<file path="src/rtl/decode_queue_if.sv">
// Fetch-side and decode-side signals of the decode queue.
// The master modport is the fetch/decode environment; the slave modport is the queue.
interface decode_queue_if #(
  parameter int unsigned RV    = 32,
  parameter int unsigned FW    = 32,
  parameter int unsigned ISSUE = 2
);
  localparam int unsigned PW = FW / 16;
  localparam int unsigned SW = (PW > 1) ? $clog2(PW) : 1;
  localparam int unsigned TW = $clog2(ISSUE + 1);

  logic                  fetch_valid;
  logic                  fetch_ready;
  logic [FW-1:0]         fetch_data;
  logic [RV-1:0]         fetch_pc;
  logic [SW-1:0]         fetch_start;
  logic                  flush;
  logic [ISSUE-1:0]      dec_valid;
  logic [16*ISSUE-1:0]   dec_ins;
  logic [RV-1:0]         dec_pc;
  logic [TW-1:0]         dec_take;

  modport master (
    output fetch_valid, fetch_data, fetch_pc, fetch_start, flush, dec_take,
    input  fetch_ready, dec_valid, dec_ins, dec_pc
  );

  modport slave (
    input  fetch_valid, fetch_data, fetch_pc, fetch_start, flush, dec_take,
    output fetch_ready, dec_valid, dec_ins, dec_pc
  );
endinterface

</file>
<file path="src/rtl/decode_queue.sv">
// Instruction-parcel queue between fetch and the 16-bit decoder.
// Fetch words are split into 16-bit parcels held in a circular store; decode
// sees up to ISSUE consecutive parcels starting at the head, plus the head PC.
module decode_queue #(
  parameter int unsigned RV    = 32,
  parameter int unsigned FW    = 32,
  parameter int unsigned DEPTH = 8,
  parameter int unsigned ISSUE = 2
) (
  input logic           clk,
  input logic           reset,
  decode_queue_if.slave bus
);
  localparam int unsigned PW = FW / 16;
  localparam int unsigned SW = (PW > 1) ? $clog2(PW) : 1;
  localparam int unsigned AW = $clog2(DEPTH);
  localparam int unsigned CW = AW + 1;

  logic [15:0]   store_q [DEPTH];
  logic [AW-1:0] head_q, head_d;
  logic [AW-1:0] tail_q, tail_d;
  logic [CW-1:0] count_q, count_d;
  logic [RV-1:0] head_pc_q, head_pc_d;
  logic          pc_set_q, pc_set_d;

  logic [CW-1:0] free;
  logic [CW-1:0] n_push;
  logic [CW-1:0] n_take;
  logic          push;

  // Handshake and per-cycle push/pop amounts; ready ignores any same-cycle take.
  always_comb begin
    free            = CW'(DEPTH) - count_q;
    bus.fetch_ready = !reset && !bus.flush && (free >= CW'(PW));
    push            = bus.fetch_valid && bus.fetch_ready;
    n_push          = CW'(PW) - CW'(bus.fetch_start);
    // Over-large takes are clamped to what is held.
    n_take          = (CW'(bus.dec_take) > count_q) ? count_q : CW'(bus.dec_take);
  end

  // Next-state for pointers, occupancy and head PC; flush overrides everything.
  always_comb begin
    head_d    = head_q;
    tail_d    = tail_q;
    count_d   = count_q;
    head_pc_d = head_pc_q;
    pc_set_d  = pc_set_q;
    if (bus.flush) begin
      head_d   = '0;
      tail_d   = '0;
      count_d  = '0;
      pc_set_d = 1'b0;
      // head_pc is kept; the next push reloads it.
    end else begin
      head_d  = head_q + AW'(n_take);
      tail_d  = push ? (tail_q + AW'(n_push)) : tail_q;
      count_d = count_q + (push ? n_push : '0) - n_take;
      if (push && !pc_set_q) begin
        // First word after reset/flush: PC of the first valid parcel.
        head_pc_d = bus.fetch_pc + RV'({bus.fetch_start, 1'b0});
        pc_set_d  = 1'b1;
      end else begin
        head_pc_d = head_pc_q + RV'({n_take, 1'b0});
      end
    end
  end

  // Control state register with asynchronous clear.
  always_ff @(posedge clk or posedge reset) begin
    if (reset) begin
      head_q    <= '0;
      tail_q    <= '0;
      count_q   <= '0;
      head_pc_q <= '0;
      pc_set_q  <= 1'b0;
    end else begin
      head_q    <= head_d;
      tail_q    <= tail_d;
      count_q   <= count_d;
      head_pc_q <= head_pc_d;
      pc_set_q  <= pc_set_d;
    end
  end

  // Parcel store write: parcels fetch_start..PW-1 land at tail, tail+1, ...
  always_ff @(posedge clk) begin
    if (push) begin
      for (int unsigned k = 0; k < PW; k++) begin
        if (SW'(k) >= bus.fetch_start) begin
          store_q[tail_q + AW'(k) - AW'(bus.fetch_start)] <= bus.fetch_data[16*k +: 16];
        end
      end
    end
  end

  // Decode-side view: slot i is the parcel at head+i, PC is the head PC.
  always_comb begin
    bus.dec_valid = '0;
    bus.dec_ins   = '0;
    for (int unsigned i = 0; i < ISSUE; i++) begin
      bus.dec_valid[i]        = (count_q > CW'(i));
      bus.dec_ins[16*i +: 16] = store_q[head_q + AW'(i)];
    end
    bus.dec_pc = head_pc_q;
  end
endmodule

</file>
<file path="src/flat_wrapper.sv">
// flat-port wrapper written by rule: the top's interface ports become plain ports
module decode_queue_flat 
#(
  parameter int unsigned RV    = 32,
  parameter int unsigned FW    = 32,
  parameter int unsigned DEPTH = 8,
  parameter int unsigned ISSUE = 2
)
  (clk, reset, bus_fetch_valid, bus_fetch_data, bus_fetch_pc, bus_fetch_start, bus_flush, bus_dec_take, bus_fetch_ready, bus_dec_valid, bus_dec_ins, bus_dec_pc);
  decode_queue_if #(.RV(RV), .FW(FW), .ISSUE(ISSUE)) bus_i ();
  input logic clk;
  input logic reset;
  input wire logic [$bits(bus_i.fetch_valid)-1:0] bus_fetch_valid;
  input wire logic [$bits(bus_i.fetch_data)-1:0] bus_fetch_data;
  input wire logic [$bits(bus_i.fetch_pc)-1:0] bus_fetch_pc;
  input wire logic [$bits(bus_i.fetch_start)-1:0] bus_fetch_start;
  input wire logic [$bits(bus_i.flush)-1:0] bus_flush;
  input wire logic [$bits(bus_i.dec_take)-1:0] bus_dec_take;
  output wire logic [$bits(bus_i.fetch_ready)-1:0] bus_fetch_ready;
  output wire logic [$bits(bus_i.dec_valid)-1:0] bus_dec_valid;
  output wire logic [$bits(bus_i.dec_ins)-1:0] bus_dec_ins;
  output wire logic [$bits(bus_i.dec_pc)-1:0] bus_dec_pc;
  assign bus_i.fetch_valid = bus_fetch_valid;
  assign bus_i.fetch_data = bus_fetch_data;
  assign bus_i.fetch_pc = bus_fetch_pc;
  assign bus_i.fetch_start = bus_fetch_start;
  assign bus_i.flush = bus_flush;
  assign bus_i.dec_take = bus_dec_take;
  assign bus_fetch_ready = bus_i.fetch_ready;
  assign bus_dec_valid = bus_i.dec_valid;
  assign bus_dec_ins = bus_i.dec_ins;
  assign bus_dec_pc = bus_i.dec_pc;
  decode_queue #(.RV(RV), .FW(FW), .DEPTH(DEPTH), .ISSUE(ISSUE)) u_core (.clk(clk), .reset(reset), .bus(bus_i));
endmodule
</file>
<file path="config.mk">
export PLATFORM = asap7
export DESIGN_NAME = decode_queue_flat
export DESIGN_NICKNAME = d
export VERILOG_FILES = /design/src/rtl/decode_queue_if.sv /design/src/rtl/decode_queue.sv /design/src/flat_wrapper.sv
export SDC_FILE = /design/constraint.sdc
export NUM_CORES = 1
export LEC_CHECK = 0
export BUFFER_PORTS_ARGS = -buffer_cell BUFx2_ASAP7_75t_R
export CAP_MARGIN = 20
export CORE_ASPECT_RATIO = 1.75
export CORE_MARGIN = 1
export CORE_UTILIZATION = 45
export CORNER = BC
export DETAILED_ROUTE_END_ITERATION = 7
export PLACE_DENSITY = 0.67
export SLEW_MARGIN = 20
export SYNTH_ARGS = -nofsm -noshare
export SYNTH_HDL_FRONTEND = slang
export SYNTH_SLANG_ARGS = --single-unit
export TNS_END_PERCENT = 5
</file>
<file path="constraint.sdc">
# times in ps, capacitances in fF
create_clock -name clk -period 830 [get_ports clk]
set_input_delay 124.5 -clock clk [delete_from_list [all_inputs] [get_ports clk]]
set_output_delay 124.5 -clock clk [all_outputs]
set_load 3 [all_outputs]
</file>
==> results by stage, run 1 <==
Synthesis:
- The library cell occupying the most area in the post-synthesis netlist is DFFHQNx1.
- The dominant register cell in the synthesized netlist is DFFHQNx1.
- The synthesized design contains ~170 register bits.
- By area the synthesized netlist is led by DFFHQNx1 (22%), DFFASRHQNx1 (9.6%), AO21x1 (7.7%).
- The sequential cell area fraction in the yosys report is around a third.
- The top cell type's share of synthesized area is between 20% and 30%.
- The post-synthesis area per instance is roughly 0.12 um^2.
- The number of instances in the synthesized netlist is around 1,400.
- The async set-reset flop share out of synthesis is about 25%.
- For this run, the number of Yosys warnings is 1.
- The post-synthesis instance area is 170 um^2.
- The number of library cell types mapped by synthesis is 47.

Power:
- The fraction of power spent switching nets is between 30% and 40%.
- IR analysis of the VDD net gives a maximum drop of 3200 uV.
- The internal power of the cells totals about 1.1 mW.
- Of the total power, combinational logic draws roughly 50%.
- The proportion of power drawn by the clock network is about a fifth.
- The final total power is around 1.8 mW.
- Summed over all nets, the switching power comes to between 0.6 and 0.7 mW.
- The analysis attributes to cell leakage a power of ~110 nW.
- The power share of the sequential group is 29.3%.
- Dividing total power by cell area gives a power density of between 9000 and 10,000 nW/um^2.

STA:
- Setup violations remaining at the end of the flow were counted as 0.
- Counting I/O delays and the setup requirement, the final critical path takes 548 ps.
- The slew at the pin closest to its max-slew limit is approximately 230 ps.
- The worst setup skew after layout is ~4.3 ps.
- Adding up every negative setup slack in the final design gives 0 ps.
- The worst hold slack is approximately 37 ps.
- The normalized max-slew margin is 28.5%.
- Across all setup checks in the final design, the least slack found is 282 ps.
- The number of max-slew violations in the final report is 0.
- Setup repair after global routing left no endpoint under its margin.
- The final worst-path cycle share is 66.0%.
- Timing would allow up to about 1800 MHz.
- The count of endpoints failing hold in the final timing report is 0.

Setup path:
- Among cell families on the critical path, the largest total delay comes from simple AND/OR/NAND/NOR gates.
- The slowest stage of the critical path belongs to the cell NAND2x1.
- For the worst setup path, the data arrival time is roughly 420 ps.
- The largest driver fanout on the critical path is 33.
- Traced cell by cell, the critical path runs through BUFx3, NAND2x1, OA222x2, NAND2x1, OA211x2, AO21x1, BUFx2.
- The cell occurring most often along the worst timing path is NAND2x1.
- The type of element capturing the critical path is a primary output.
- The register-to-register path setup slack is ~420 ps.
- The setup path with the least slack is of type register to primary output.
- The kind of start point of the critical path is a register.
- The number of buffers and inverters on the critical path is 2.
- The worst endpoint required time is between 700 and 800 ps.
- On the worst path, the slowest cell contributes a delay of 108 ps.

Global route:
- The total overflow reported by the global router is 0.
- The total track usage is between 10% and 20%.
- The global-route wire length before repair is just under 7000 um.
- Entering global routing, the biggest net connects 99 pins.
- The via count of the first global-routing pass is 12,271.

Finish:
- The area occupied by registers is 53.6 um^2.
- The filler cells instantiated in the layout total about 2,000.
- The multi-input combinational cells in the finished layout cover a total of 101 um^2.
- The area growth from synthesis to layout is 10.6%.
- For this run, the share of the core covered by cells in the final layout is 50.5%.
- 0 antenna diodes ended up in the layout.
- The post-layout net count is around 1,500.
- The fraction of final layout cells sized beyond drive strength 1 is roughly a third.

Placement:
- Routability-driven placement finished with a final weighted congestion of between 0.5 and 0.6.
- The quantity of I/O buffers inserted on ports is 137.
- Before CTS, the worst setup slack after placement is about 310 ps.
- The HPWL reported at the end of detailed placement is roughly 3200 um.

CTS:
- Buffers inserted to repair hold after CTS numbered 0.
- The number of clock buffers added by TritonCTS is 17.
- The clock input transition at the sequential cells of the worst setup and hold paths is between 10 and 15 ps.
- The cell at the root of the clock tree is BUFx8.
- The post-CTS setup buffer count is 0.
- The post-cts gate resize count is 0.
- The maximum root-to-sink buffer count is 2.
- Counting every sink on the clock net gives about 170.
- The H-tree generated during clock tree synthesis spans 4 levels.
- The clock tree from TritonCTS is built.
- For the worst-skew pair, the clock arrives at the later sink with an insertion delay of about 60 ps.

Floorplanning:
- The region available for standard cell placement spans roughly 370 um^2.
- The floorplan step defined a die boundary enclosing ~460 um^2.
- In this run the horizontal extent of the chip is roughly 17 um.
- The I/O pin total is between 100 and 150.
- The number of standard-cell rows in the floorplan is 94.
- The die is 27.7 um tall.
- The initial standard-cell utilization of the core is 45.7%.

Job:
- Max-cap violations in this run came to 0.

Detailed routing:
- The number of search-and-repair iterations in the first detailed-routing pass is 4.
- The detailed router placed around 14,000 vias in this run.
- After the first detailed-routing iteration, the DRC count stood at a little under 300.
- The number of design rule violations left after detail routing is 0.
- The post-detailed-route count of antenna-violating nets is 0.
- For this block, the routed nets add up to ~4600 um of wire.
- Dividing the detail-routed via count by the number of cells gives about 8.
- After detailed routing, the average wire length per cell comes to around 2.8 um.

Status:
- The run finished with clean final reports.

Hold path:
- The worst hold-check path type is register to register.
## cells in the mapped netlist (2+ instances only)
| cell | number |
|---|---|
| NOR2x1 | 35 |
| OR5x1 | 10 |
| OA22x2 | 9 |
| AO32x1 | 65 |
| FAx1 | 5 |
| BUFx2 | 97 |
| NAND2x1 | 94 |
| AOI22x1 | 30 |
| OA211x2 | 55 |
| XOR2x2 | 13 |
| AOI211x1 | 3 |
| BUFx3 | 13 |
| OR2x2 | 16 |
| XNOR2x1 | 2 |
| AND5x1 | 7 |
| OA222x2 | 28 |
| AND4x1 | 17 |
| OR4x1 | 19 |
| AOI21x1 | 74 |
| DFFASRHQNx1 | 43 |
| OAI22x1 | 16 |
| XNOR2x2 | 23 |
| OA21x2 | 46 |
| OA31x2 | 2 |
| DFFHQNx1 | 128 |
| INVx1 | 160 |
| AO21x1 | 149 |
| AND2x2 | 92 |
| AO22x1 | 8 |
| OR3x1 | 33 |
| AO221x1 | 3 |
| OR4x2 | 2 |
| AND3x1 | 43 |
| OAI21x1 | 24 |
## per-layer routing
| layer | wire length [um] | GRT usage, % |
|---|---|---|
| M2 | 1480 | 24.0 |
| M6 | 0 | 0 |
| M3 | 2580 | 27.7 |
| M7 | 0 | 0 |
| M4 | 512 | 3.69 |
| M5 | 63 | 1.80 |
## area by class of cell
type	instances	share of cell area, %
Multi-Input combinational cell	933	53.6
Sequential cell	171	28.6
Timing Repair Buffer	147	5.82
Inverter	160	3.74
Clock buffer	21	3.29
Tap cell	188	2.92
Clock inverter	11	1.06
Tie cell	43	1.00
## placed cells by master, fill, tap and decap left out, types with 16 or more instances in the layout
cell	instances
OA222x2	28
OR3x1	33
AND4x1	17
OA21x2	46
AO21x1	149
OAI22x1	16
TIEHIx1	43
BUFx2	138
BUFx16f	16
OA211x2	55
OR4x1	19
INVx1	159
DFFASRHQNx1	43
NOR2x1	35
DFFHQNx1	128
XNOR2x2	23
OAI21x1	24
OR2x2	16
AND3x1	42
AO32x1	65
NAND2x1	94
AOI22x1	30
AND2x2	92
AOI21x1	74
## power by group through the flow
stage / Clock, mW / Combinational, mW / Sequential, mW
6_report: 0.376 / 0.888 / 0.525
5_1_grt: 0.388 / 0.921 / 0.530
4_1_cts: 0.378 / 0.886 / 0.524
3_5_place_dp: 0 / 0.885 / 0.533
3_3_place_gp: 0 / 0.881 / 0.532
2_1_floorplan: 0 / 0.716 / 0.513
## state kept, by name (all words and copies together) (netlist names)
signal / cells
u_core.bus.dec_pc: 32
u_core.head_q: 3
u_core.store_q: 128
u_core.pc_set_q: 1
u_core.count_q: 4
u_core.tail_q: 3
## kinds of logic (layout without fill, tap and decap cells)
group / count (synthesis) / in the layout / synth area share, %
AND/OR/NAND/NOR: 374 / 374 / 20.2
adder cells (fa/ha/maj): 5 / 5 / 0.602
AO/OA/AOI/OAI: 515 / 515 / 34.8
XOR/XNOR: 39 / 39 / 3.71
buffers and inverters: 272 / 339 / 9.12
flip-flops: 171 / 171 / 31.6
other: 1 / 43 / 0.0258
## final timing paths
check                                           from                     to  cells past startpoint
worst max-delay path                u_core.head_q[1]        bus_dec_ins[19]                      7
worst min-delay path            u_core.store_q[2][7]   u_core.store_q[2][7]                      1
worst max register to register     u_core.count_q[0]   u_core.store_q[2][6]                      7
worst min register to register  u_core.store_q[2][7]   u_core.store_q[2][7]                      1
max in group asynchronous                      reset  u_core.bus.dec_pc[11]                      3
min in group asynchronous                      reset  u_core.bus.dec_pc[20]                      2
## through the flow
stage | instance area, um^2 | std cells
after floorplan | 172 | 1419
after global placement | 179 | 1642
after detailed placement | 179 | 1642
after CTS | 188 | 1674
after global routing | 188 | 1674
final | 188 | 1674
Note: power is estimated with default switching activity, not from simulation.
==> run 2: changes to the inputs <==
clock period = 545 ps   (was 830 ps; I/O delays follow)
==> run 2 against run 1 <==
Via count rose by 0.30%; first-iteration DRC count rose by 65%; total power up 55%; sequential power up 54%; global-route usage increased by 0.11 points; worst setup slack worse by 190 ps; critical path depth increased by 2; utilization is 0.56 points higher; routed wire length up 0.50%; largest cell class unchanged.
==> results by stage, run 2 (synthesis gave the netlist of run 1 again) <==
Status:
- The run finished with clean final reports.

Finish:
- The post-layout net count is 1,559 (+0.65%).
- The count of inserted antenna diode cells came to 0 (unchanged).
- In the layout the commonest cells are INVx1 (159), AO21x1 (149), BUFx2 (137).
- The number of filler instances in the final layout came to 2,075 (+3.8%).
- The post-route standard cell area excluding fillers is 190 um^2 (+1.1%).
- The fraction of final layout cells sized beyond drive strength 1 was 32.5% (+0.45 points).
- The number of flip-flops under the largest register name is 128 (unchanged).
- The area growth from synthesis to layout is 11.8%.
- The area of combinational cells with multiple inputs came to 101 um^2 (unchanged).
- The most common cell after layout, fill and taps aside is INVx1.
- The area occupied by registers is 53.6 um^2 (unchanged).
- The register with the highest flop count is u_core.store_q.

STA:
- The normalized max-slew margin is 41.1% (+13 points).
- Of the available clock period, the critical path in the final layout requires 83.5%.
- The time the final worst path needs with I/O delays and setup is about 460 ps.
- The setup TNS is 0 ps (unchanged).
- Setup repair after global routing left no endpoint under its margin.
- The worst setup skew after layout is 4.72 ps (+0.397 ps).
- The slew at the pin closest to its max-slew limit is 188 ps (-40.4 ps).
- For this run, the top clock speed supported by timing is ~2200 MHz.
- The count of endpoints failing hold in the final timing report is 0 (unchanged).
- The number of max-slew violations in the final report came to 0 (unchanged).
- The setup violation total in the final timing report came to 0 (unchanged).

Floorplanning:
- The die outline area is 462 um^2 (unchanged).
- The placeable core region is 371 um^2 (unchanged).
- The die boundary width was 16.7 um (unchanged).
- The initial standard-cell utilization of the core is 45.7% (unchanged).
- The number of standard-cell rows in the floorplan came to 94 (unchanged).
- The I/O pin total came to 138 (unchanged).
- The die height is 27.7 um (unchanged).

Detailed routing:
- The number of design rule violations left after detail routing is 0 (unchanged).
- The number of search-and-repair iterations in the first detailed-routing pass is 4 (unchanged).
- The number of DRC markers in iteration 0 is 492 (+65%).
- The detailed-route wire length is 4650 um (+0.50%).
- The sum of M4 wire segment lengths after detailed routing came to 472 um (-7.8%).
- The post-detailed-route count of antenna-violating nets is 0 (unchanged).
- The wire length the detailed router placed on M2 is 1500 um (+1.5%).
- The routed via count divided by cell count came to 8.18 (-0.30%).
- The sum of M3 wire segment lengths after detailed routing is 2590 um (+0.31%).
- The number of vias in the routed layout is 13,769 (+0.30%).
- The final routed wire length divided by cell count is 2.76 um (-0.10%).

Power:
- The fraction of power spent switching nets is 38.1% (-0.76 points).
- The static leakage power is 115 nW (+2.2%).
- The power share of the sequential group is 29.2% (about the same).
- The power density over cell area was 14,600 nW/um^2 (+53%).
- The proportion of power drawn by the clock network was 22.6% (+1.6 points).
- The power share of the combinational group is 48.2% (-1.4 points).
- The final total power is 2.77 mW (+55%).
- The net switching power is 1.05 mW (+52%).
- The internal power is 1.72 mW (+57%).
- The highest ir drop seen on vdd is 5120 uV (+60%).

Global route:
- The via count of the first global-routing pass was 12,346 (+0.61%).
- The total track usage is 12.0% (+0.11 points).
- The global-route wire length before repair is 6970 um (+1.3%).
- The maximum number of pins on one net before global-route repair is 64 (-35%).
- The total overflow reported by the global router came to 0 (unchanged).

Setup path:
- The number of buffer and inverter stages on the critical path is 4 (+2).
- The arrival time at the worst endpoint came to 373 ps (-50 ps).
- For this design, the slowest cell found on the critical path is DFFASRHQNx1.
- The critical path goes through INVx1, BUFx3, NAND2x1, BUFx3, OA222x2, NAND2x1, OA211x2, AO21x1, BUFx2.
- The worst setup path is launched from a register.
- The type of the setup path with the least slack is register to primary output.
- The kind of cell with the highest combined delay along the critical path is buffers and inverters.
- The largest driver fanout on the critical path is 39 (+18%).
- The delay contributed by the slowest stage of the critical path is 90 ps (-18 ps).
- The worst endpoint required time came to 463 ps (-242 ps).
- The type of element capturing the critical path is a primary output.

CTS:
- The insertion delay of the later-clocked pin in the worst-skew pair came to 60 ps (about the same).
- The hold-fix buffer count after cts is 0 (unchanged).
- The post-cts gate resize count was 0 (unchanged).
- The total clock buffers created by CTS is 17 (unchanged).
- The number of clock sinks seen by CTS came to 171 (unchanged).
- The post-CTS setup buffer count is 0 (unchanged).
- The clock tree from TritonCTS is built.
- The cell at the root of the clock tree is BUFx8.
- The clock input transition at the sequential cells of the worst setup and hold paths is 12 ps (about the same).
- The maximum root-to-sink buffer count is 2 (unchanged).
- The count of H-tree levels built during CTS is 4 (unchanged).

Placement:
- The routability congestion estimate is 0.581 (-1.9%).
- The quantity of I/O buffers inserted on ports was 137 (unchanged).
- The HPWL reported at the end of detailed placement is 3230 um (+2.1%).
- The placed instance area was 180 um^2 (+0.36%).

Hold path:
- The worst hold-check path type is register to register.

Job:
- The max-cap violation count is 0 (unchanged).
[run 2: cell types whose count changed in the layout (fill, tap and decap cells not counted)]
cell	previous run	this run
BUFx2	138	137
BUFx24	1	3
BUFx3	9	18
INVx6	2	0
BUFx6f	1	0
BUFx12	1	2
CKINVDCx5p33	4	5
BUFx10	0	2
INVx5	4	3
[run 2: cell type report]
| type | count | area share, % |
|---|---|---|
| sequential | 171 | 28.3 |
| tap | 188 | 2.89 |
| inverter | 160 | 3.70 |
| clock inverter | 9 | 1.05 |
| tie | 43 | 0.991 |
| multi-input combinational | 933 | 53.0 |
| timing repair buffer | 157 | 6.31 |
| clock buffer | 23 | 3.80 |
[run 2: final timing paths]
check	slack [ps]	endpoint	cells past startpoint	startpoint
min in group asynchronous	55	u_core.bus.dec_pc[20]	3	reset
hold reg to reg	37	u_core.store_q[6][0]	1	u_core.store_q[6][0]
max in group asynchronous	458	u_core.bus.dec_pc[12]	3	reset
hold / removal	37	u_core.store_q[6][0]	1	u_core.store_q[6][0]
setup reg to reg	166	u_core.bus.dec_pc[27]	10	u_core.count_q[2]
setup / recovery	90	bus_dec_ins[26]	9	u_core.head_q[1]
[run 2: per-stage QoR]
stage	cells	hold slack (ps)	worst slack (ps)	util (%)
after floorplan	1419	34.9	197	-
after global placement	1650	36.9	139	48.5
after detailed placement	1650	37.2	137	48.5
after CTS	1682	37.4	87.2	51.0
after global routing	1684	38.5	70.6	51.1
final	1684	37.3	89.8	51.1
[run 2: routing by layer]
| metal | up-vias | GRT usage [%] | part of all wire, % |
|---|---|---|---|
| M1 | 5098 | - | - |
| M3 | 901 | 27.9 | 56 |
| M7 | - | 0 | 0.064 |
| M2 | 7671 | 24.5 | 32 |
| M6 | 2 | 0 | 0 |
| M5 | 2 | 2.30 | 2.0 |
| M4 | 95 | 3.03 | 10 |
[run 2: power groups by stage]
stage | sequential [mW] | combinational [mW] | clock [mW]
6_report | 0.808 | 1.34 | 0.627
5_1_grt | 0.816 | 1.39 | 0.646
4_1_cts | 0.806 | 1.34 | 0.629
3_5_place_dp | 0.820 | 1.33 | 0
3_3_place_gp | 0.818 | 1.33 | 0
2_1_floorplan | 0.781 | 1.09 | 0
==> run 3: changes to the inputs <==
ABC_AREA = 1   (was not set)
clock period = 435 ps   (was 545 ps; I/O delays follow)
==> run 3 against run 2 <==
Sequential power increased by 32%; via count up 2.7%; critical endpoint is now bus_dec_ins[8]; global-route usage decreased by 0.98 points; total power is 29% higher; hold slack lost 22 ps; critical path type unchanged; sequential share of layout area shrank 2.4 points; cell area grew 9.2%; first-iteration DRC count down 38%.
==> results by stage, run 3 <==
Setup path:
- The largest driver fanout on the critical path is 49 (+26%).
- Traced cell by cell, the critical path runs through INVx1, NOR2x1, BUFx6f, AO22x1, AO221x1, AO21x1, BUFx2.
- The slowest stage of the critical path belongs to the cell DFFASRHQNx1.
- The critical path launch point is u_core.head_q[0].
- The arrival time at the worst endpoint came to 351 ps (-22 ps).
- The worst endpoint required time came to 370 ps (-93 ps).
- The type of the setup path with the least slack is register to primary output.
- The type of element capturing the critical path is a primary output.
- The delay contributed by the slowest stage of the critical path is 64 ps (-26 ps).
- The startpoint of the worst-slack reg-to-reg timing path is u_core.count_q[2].
- The kind of start point of the critical path is a register.

Synthesis:
- By area, the combinational part of the netlist is dominated by compound AO/OA/AOI/OAI gates.
- The library cell occupying the most area in the post-synthesis netlist is DFFHQNx1.
- By count the netlist is led by NAND2x1 (236), INVx1 (221), OA21x2 (134), OAI21x1 (129).
- The count of yosys warnings during synthesis is 1 (unchanged).
- The top cell type's share of synthesized area is 20.0% (-2.0 points).
- Among all cell types in the netlist, the one instantiated most often is NAND2x1.
- The post-synthesis xor/xnor area fraction is 2.49% (-1.2 points).
- The simple-gate area share of the yosys netlist is 25.2% (+5.1 points).
- The number of library cell types mapped by synthesis is 38 (-19%).
- Yosys attributes the largest share of cell area to DFFHQNx1 (20%), NAND2x1 (11%), DFFASRHQNx1 (8.7%).
- The async set-reset flop share out of synthesis is 25.1% (unchanged).
- The dominant register cell in the synthesized netlist is DFFHQNx1.
- The post-synthesis area per instance is 0.116 um^2 (-5.9%).
- The number of instances in the synthesized netlist came to 1,614 (+17%).
- The post-synthesis instance area is 187 um^2 (+10%).
- The adder-cell share of the synthesized area is 0.546% (-0.056 points).
- The share of the synthesized area in compound gates (AO/OA/AOI/OAI) is 32.9% (-1.8 points).
- The post-synthesis sequential element count was 171 (unchanged).
- The sequential cell area fraction in the yosys report came to 28.7% (-2.9 points).

Detailed routing:
- The wire length the detailed router placed on M2 is 1520 um (+1.5%).
- The sum of M3 wire segment lengths after detailed routing is 2530 um (-2.2%).
- The final routed wire length divided by cell count is 2.38 um (-14%).
- The number of search-and-repair iterations in the first detailed-routing pass was 4 (unchanged).
- The routed via count divided by cell count is 7.33 (-10%).
- The sum of M4 wire segment lengths after detailed routing is 431 um (-8.7%).
- The post-detailed-route count of antenna-violating nets is 0 (unchanged).
- The number of vias in the routed layout was 14,134 (+2.7%).
- The detailed-route wire length is 4590 um (-1.5%).
- The number of design rule violations left after detail routing came to 0 (unchanged).
- The number of DRC markers in iteration 0 was 307 (-38%).

CTS:
- The insertion delay of the later-clocked pin in the worst-skew pair is 62 ps (about the same).
- The post-cts gate resize count is 0 (unchanged).
- The clock input transition at the sequential cells of the worst setup and hold paths is 13 ps (+2 ps).
- The maximum root-to-sink buffer count is 2 (unchanged).
- The number of clock sinks seen by CTS is 171 (unchanged).
- The total clock buffers created by CTS came to 17 (unchanged).
- The hold-fix buffer count after cts is 0 (unchanged).
- TritonCTS built the clock tree.
- The tree is rooted in a BUFx8.
- The count of H-tree levels built during CTS came to 4 (unchanged).
- The post-CTS setup buffer count came to 0 (unchanged).

Global route:
- The global-route wire length before repair is 6980 um (+0.11%).
- The via count of the first global-routing pass is 12,899 (+4.5%).
- The maximum number of pins on one net before global-route repair is 60 (-6.3%).
- The total overflow reported by the global router was 0 (unchanged).
- The total track usage is 11.0% (-0.98 points).

Floorplanning:
- The die boundary width was 17.4 um (+4.4%).
- The I/O pin total is 138 (unchanged).
- The initial standard-cell utilization of the core is 45.6% (about the same).
- The number of standard-cell rows in the floorplan is 99 (+5.3%).
- The die outline area is 505 um^2 (+9.3%).
- The die height came to 29.0 um (+4.6%).
- The placeable core region is 410 um^2 (+10%).

Finish:
- The register with the highest flop count is u_core.store_q.
- The number of flip-flops under the largest register name is 128 (unchanged).
- The count of inserted antenna diode cells is 0 (unchanged).
- The area growth from synthesis to layout is 10.7%.
- The final core area utilization is 50.5% (-0.56 points).
- The post-route standard cell area excluding fillers is 207 um^2 (+9.2%).
- Leaving out fill and tap cells, the most frequent cell in the layout is NAND2x1.
- The fraction of final layout cells sized beyond drive strength 1 is 24.4% (-8.1 points).
- The post-layout net count is 1,794 (+15%).
- The number of non-filler instances in the completed layout is 1,929 (+15%).
- In the layout the commonest cells are NAND2x1 (236), INVx1 (221), BUFx2 (138).

STA:
- In the finished design, the share of the clock period the worst path needs comes to between 90% and 100%.
- For this run, the top clock speed supported by timing is approximately 2400 MHz.
- The slew at the pin closest to its max-slew limit is 165 ps (-23.1 ps).
- The time the final worst path needs with I/O delays and setup is between 400 and 500 ps.
- The number of max-slew violations in the final report came to 0 (unchanged).
- The normalized max-slew margin is 48.3% (+7.2 points).
- Setup repair after global routing left no endpoint under its margin.
- The setup TNS is 0 ps (unchanged).
- The setup violation total in the final timing report is 0 (unchanged).
- The count of endpoints failing hold in the final timing report came to 0 (unchanged).
- The worst setup skew after layout is 6.83 ps (+2.11 ps).

Placement:
- The placed instance area is 198 um^2 (+9.9%).
- The quantity of I/O buffers inserted on ports is 137 (unchanged).
- The routability congestion estimate came to 0.571 (-1.8%).
- The number of placed instances with taps included is 1,897 (+15%).
- The HPWL reported at the end of detailed placement came to 3270 um (+1.1%).

Power:
- The power density over cell area is 17,300 nW/um^2 (+19%).
- The static leakage power is 118 nW (+2.9%).
- The final total power is 3.58 mW (+29%).
- The highest ir drop seen on vdd is 6890 uV (+34%).

Job:
- The max-cap violation count is 0 (unchanged).

Hold path:
- The worst hold-check path type is input port to register.
- The source of the worst hold timing path is bus_fetch_pc[0].

Status:
- The run finished with clean final reports.
run 3: layout make-up:
class / count / area, um^2
Fill cell: 2247 / 203
Tie cell: 43 / 1.88
Clock inverter: 13 / 3.37
Inverter: 228 / 10.1
Clock buffer: 19 / 5.82
Timing Repair Buffer: 158 / 12.0
Sequential cell: 171 / 53.6
Tap cell: 198 / 5.77
Multi-Input combinational cell: 1099 / 115
run 3: where the power goes:
part / internal, mW / leakage (nW) / switching [mW]
Sequential: 0.921 / 24.5 / 0.154
Combinational: 0.825 / 86.2 / 0.953
Clock: 0.415 / 7.29 / 0.315
run 3: routing by layer:
| metal | global-route usage, % | share of wire [%] |
|---|---|---|
| M6 | 0 | 0 |
| M4 | 2.88 | 9.4 |
| M5 | 2.38 | 2.1 |
| M7 | 0 | 0.13 |
| M3 | 25.4 | 55 |
| M2 | 22.4 | 33 |
run 3: critical path: cells and delay by family (launching register included):
kind	cells	cell delay [ps]
flip-flops	1	64
AND/OR/NAND/NOR	1	41
AO/OA/AOI/OAI	3	78
buffers and inverters	3	81
run 3: metrics by stage:
step / setup slack (ps) / hold slack [ps]
6_report: 18.4 / 15.5
5_1_grt: 10.8 / 13.0
4_1_cts: 29.5 / 12.5
3_5_place_dp: 52.5 / 39.5
3_3_place_gp: 56.3 / 38.9
2_1_floorplan: 22.9 / 37.4
run 3: path summary, 6_finish.rpt:
| check | endpoint | slack, ps | cells after the start |
|---|---|---|---|
| setup / recovery | bus_dec_ins[8] | 18 | 7 |
| hold / removal | u_core.bus.dec_pc[0] | 16 | 2 |
| setup reg to reg | u_core.bus.dec_pc[26] | 59 | 15 |
| hold reg to reg | u_core.bus.dec_pc[5] | 40 | 1 |
| max in group asynchronous | u_core.bus.dec_pc[26] | 357 | 3 |
| min in group asynchronous | u_core.count_q[2] | 34 | 3 |
run 3: cell families after synthesis:
family                     Yosys count
AOI/OAI and AO/OA                  552
xor gates and xnor gates            29
adders and majority gates            5
buffers and inverters              343
DFF                                171
other                                1
and+or+nand+nor                    513
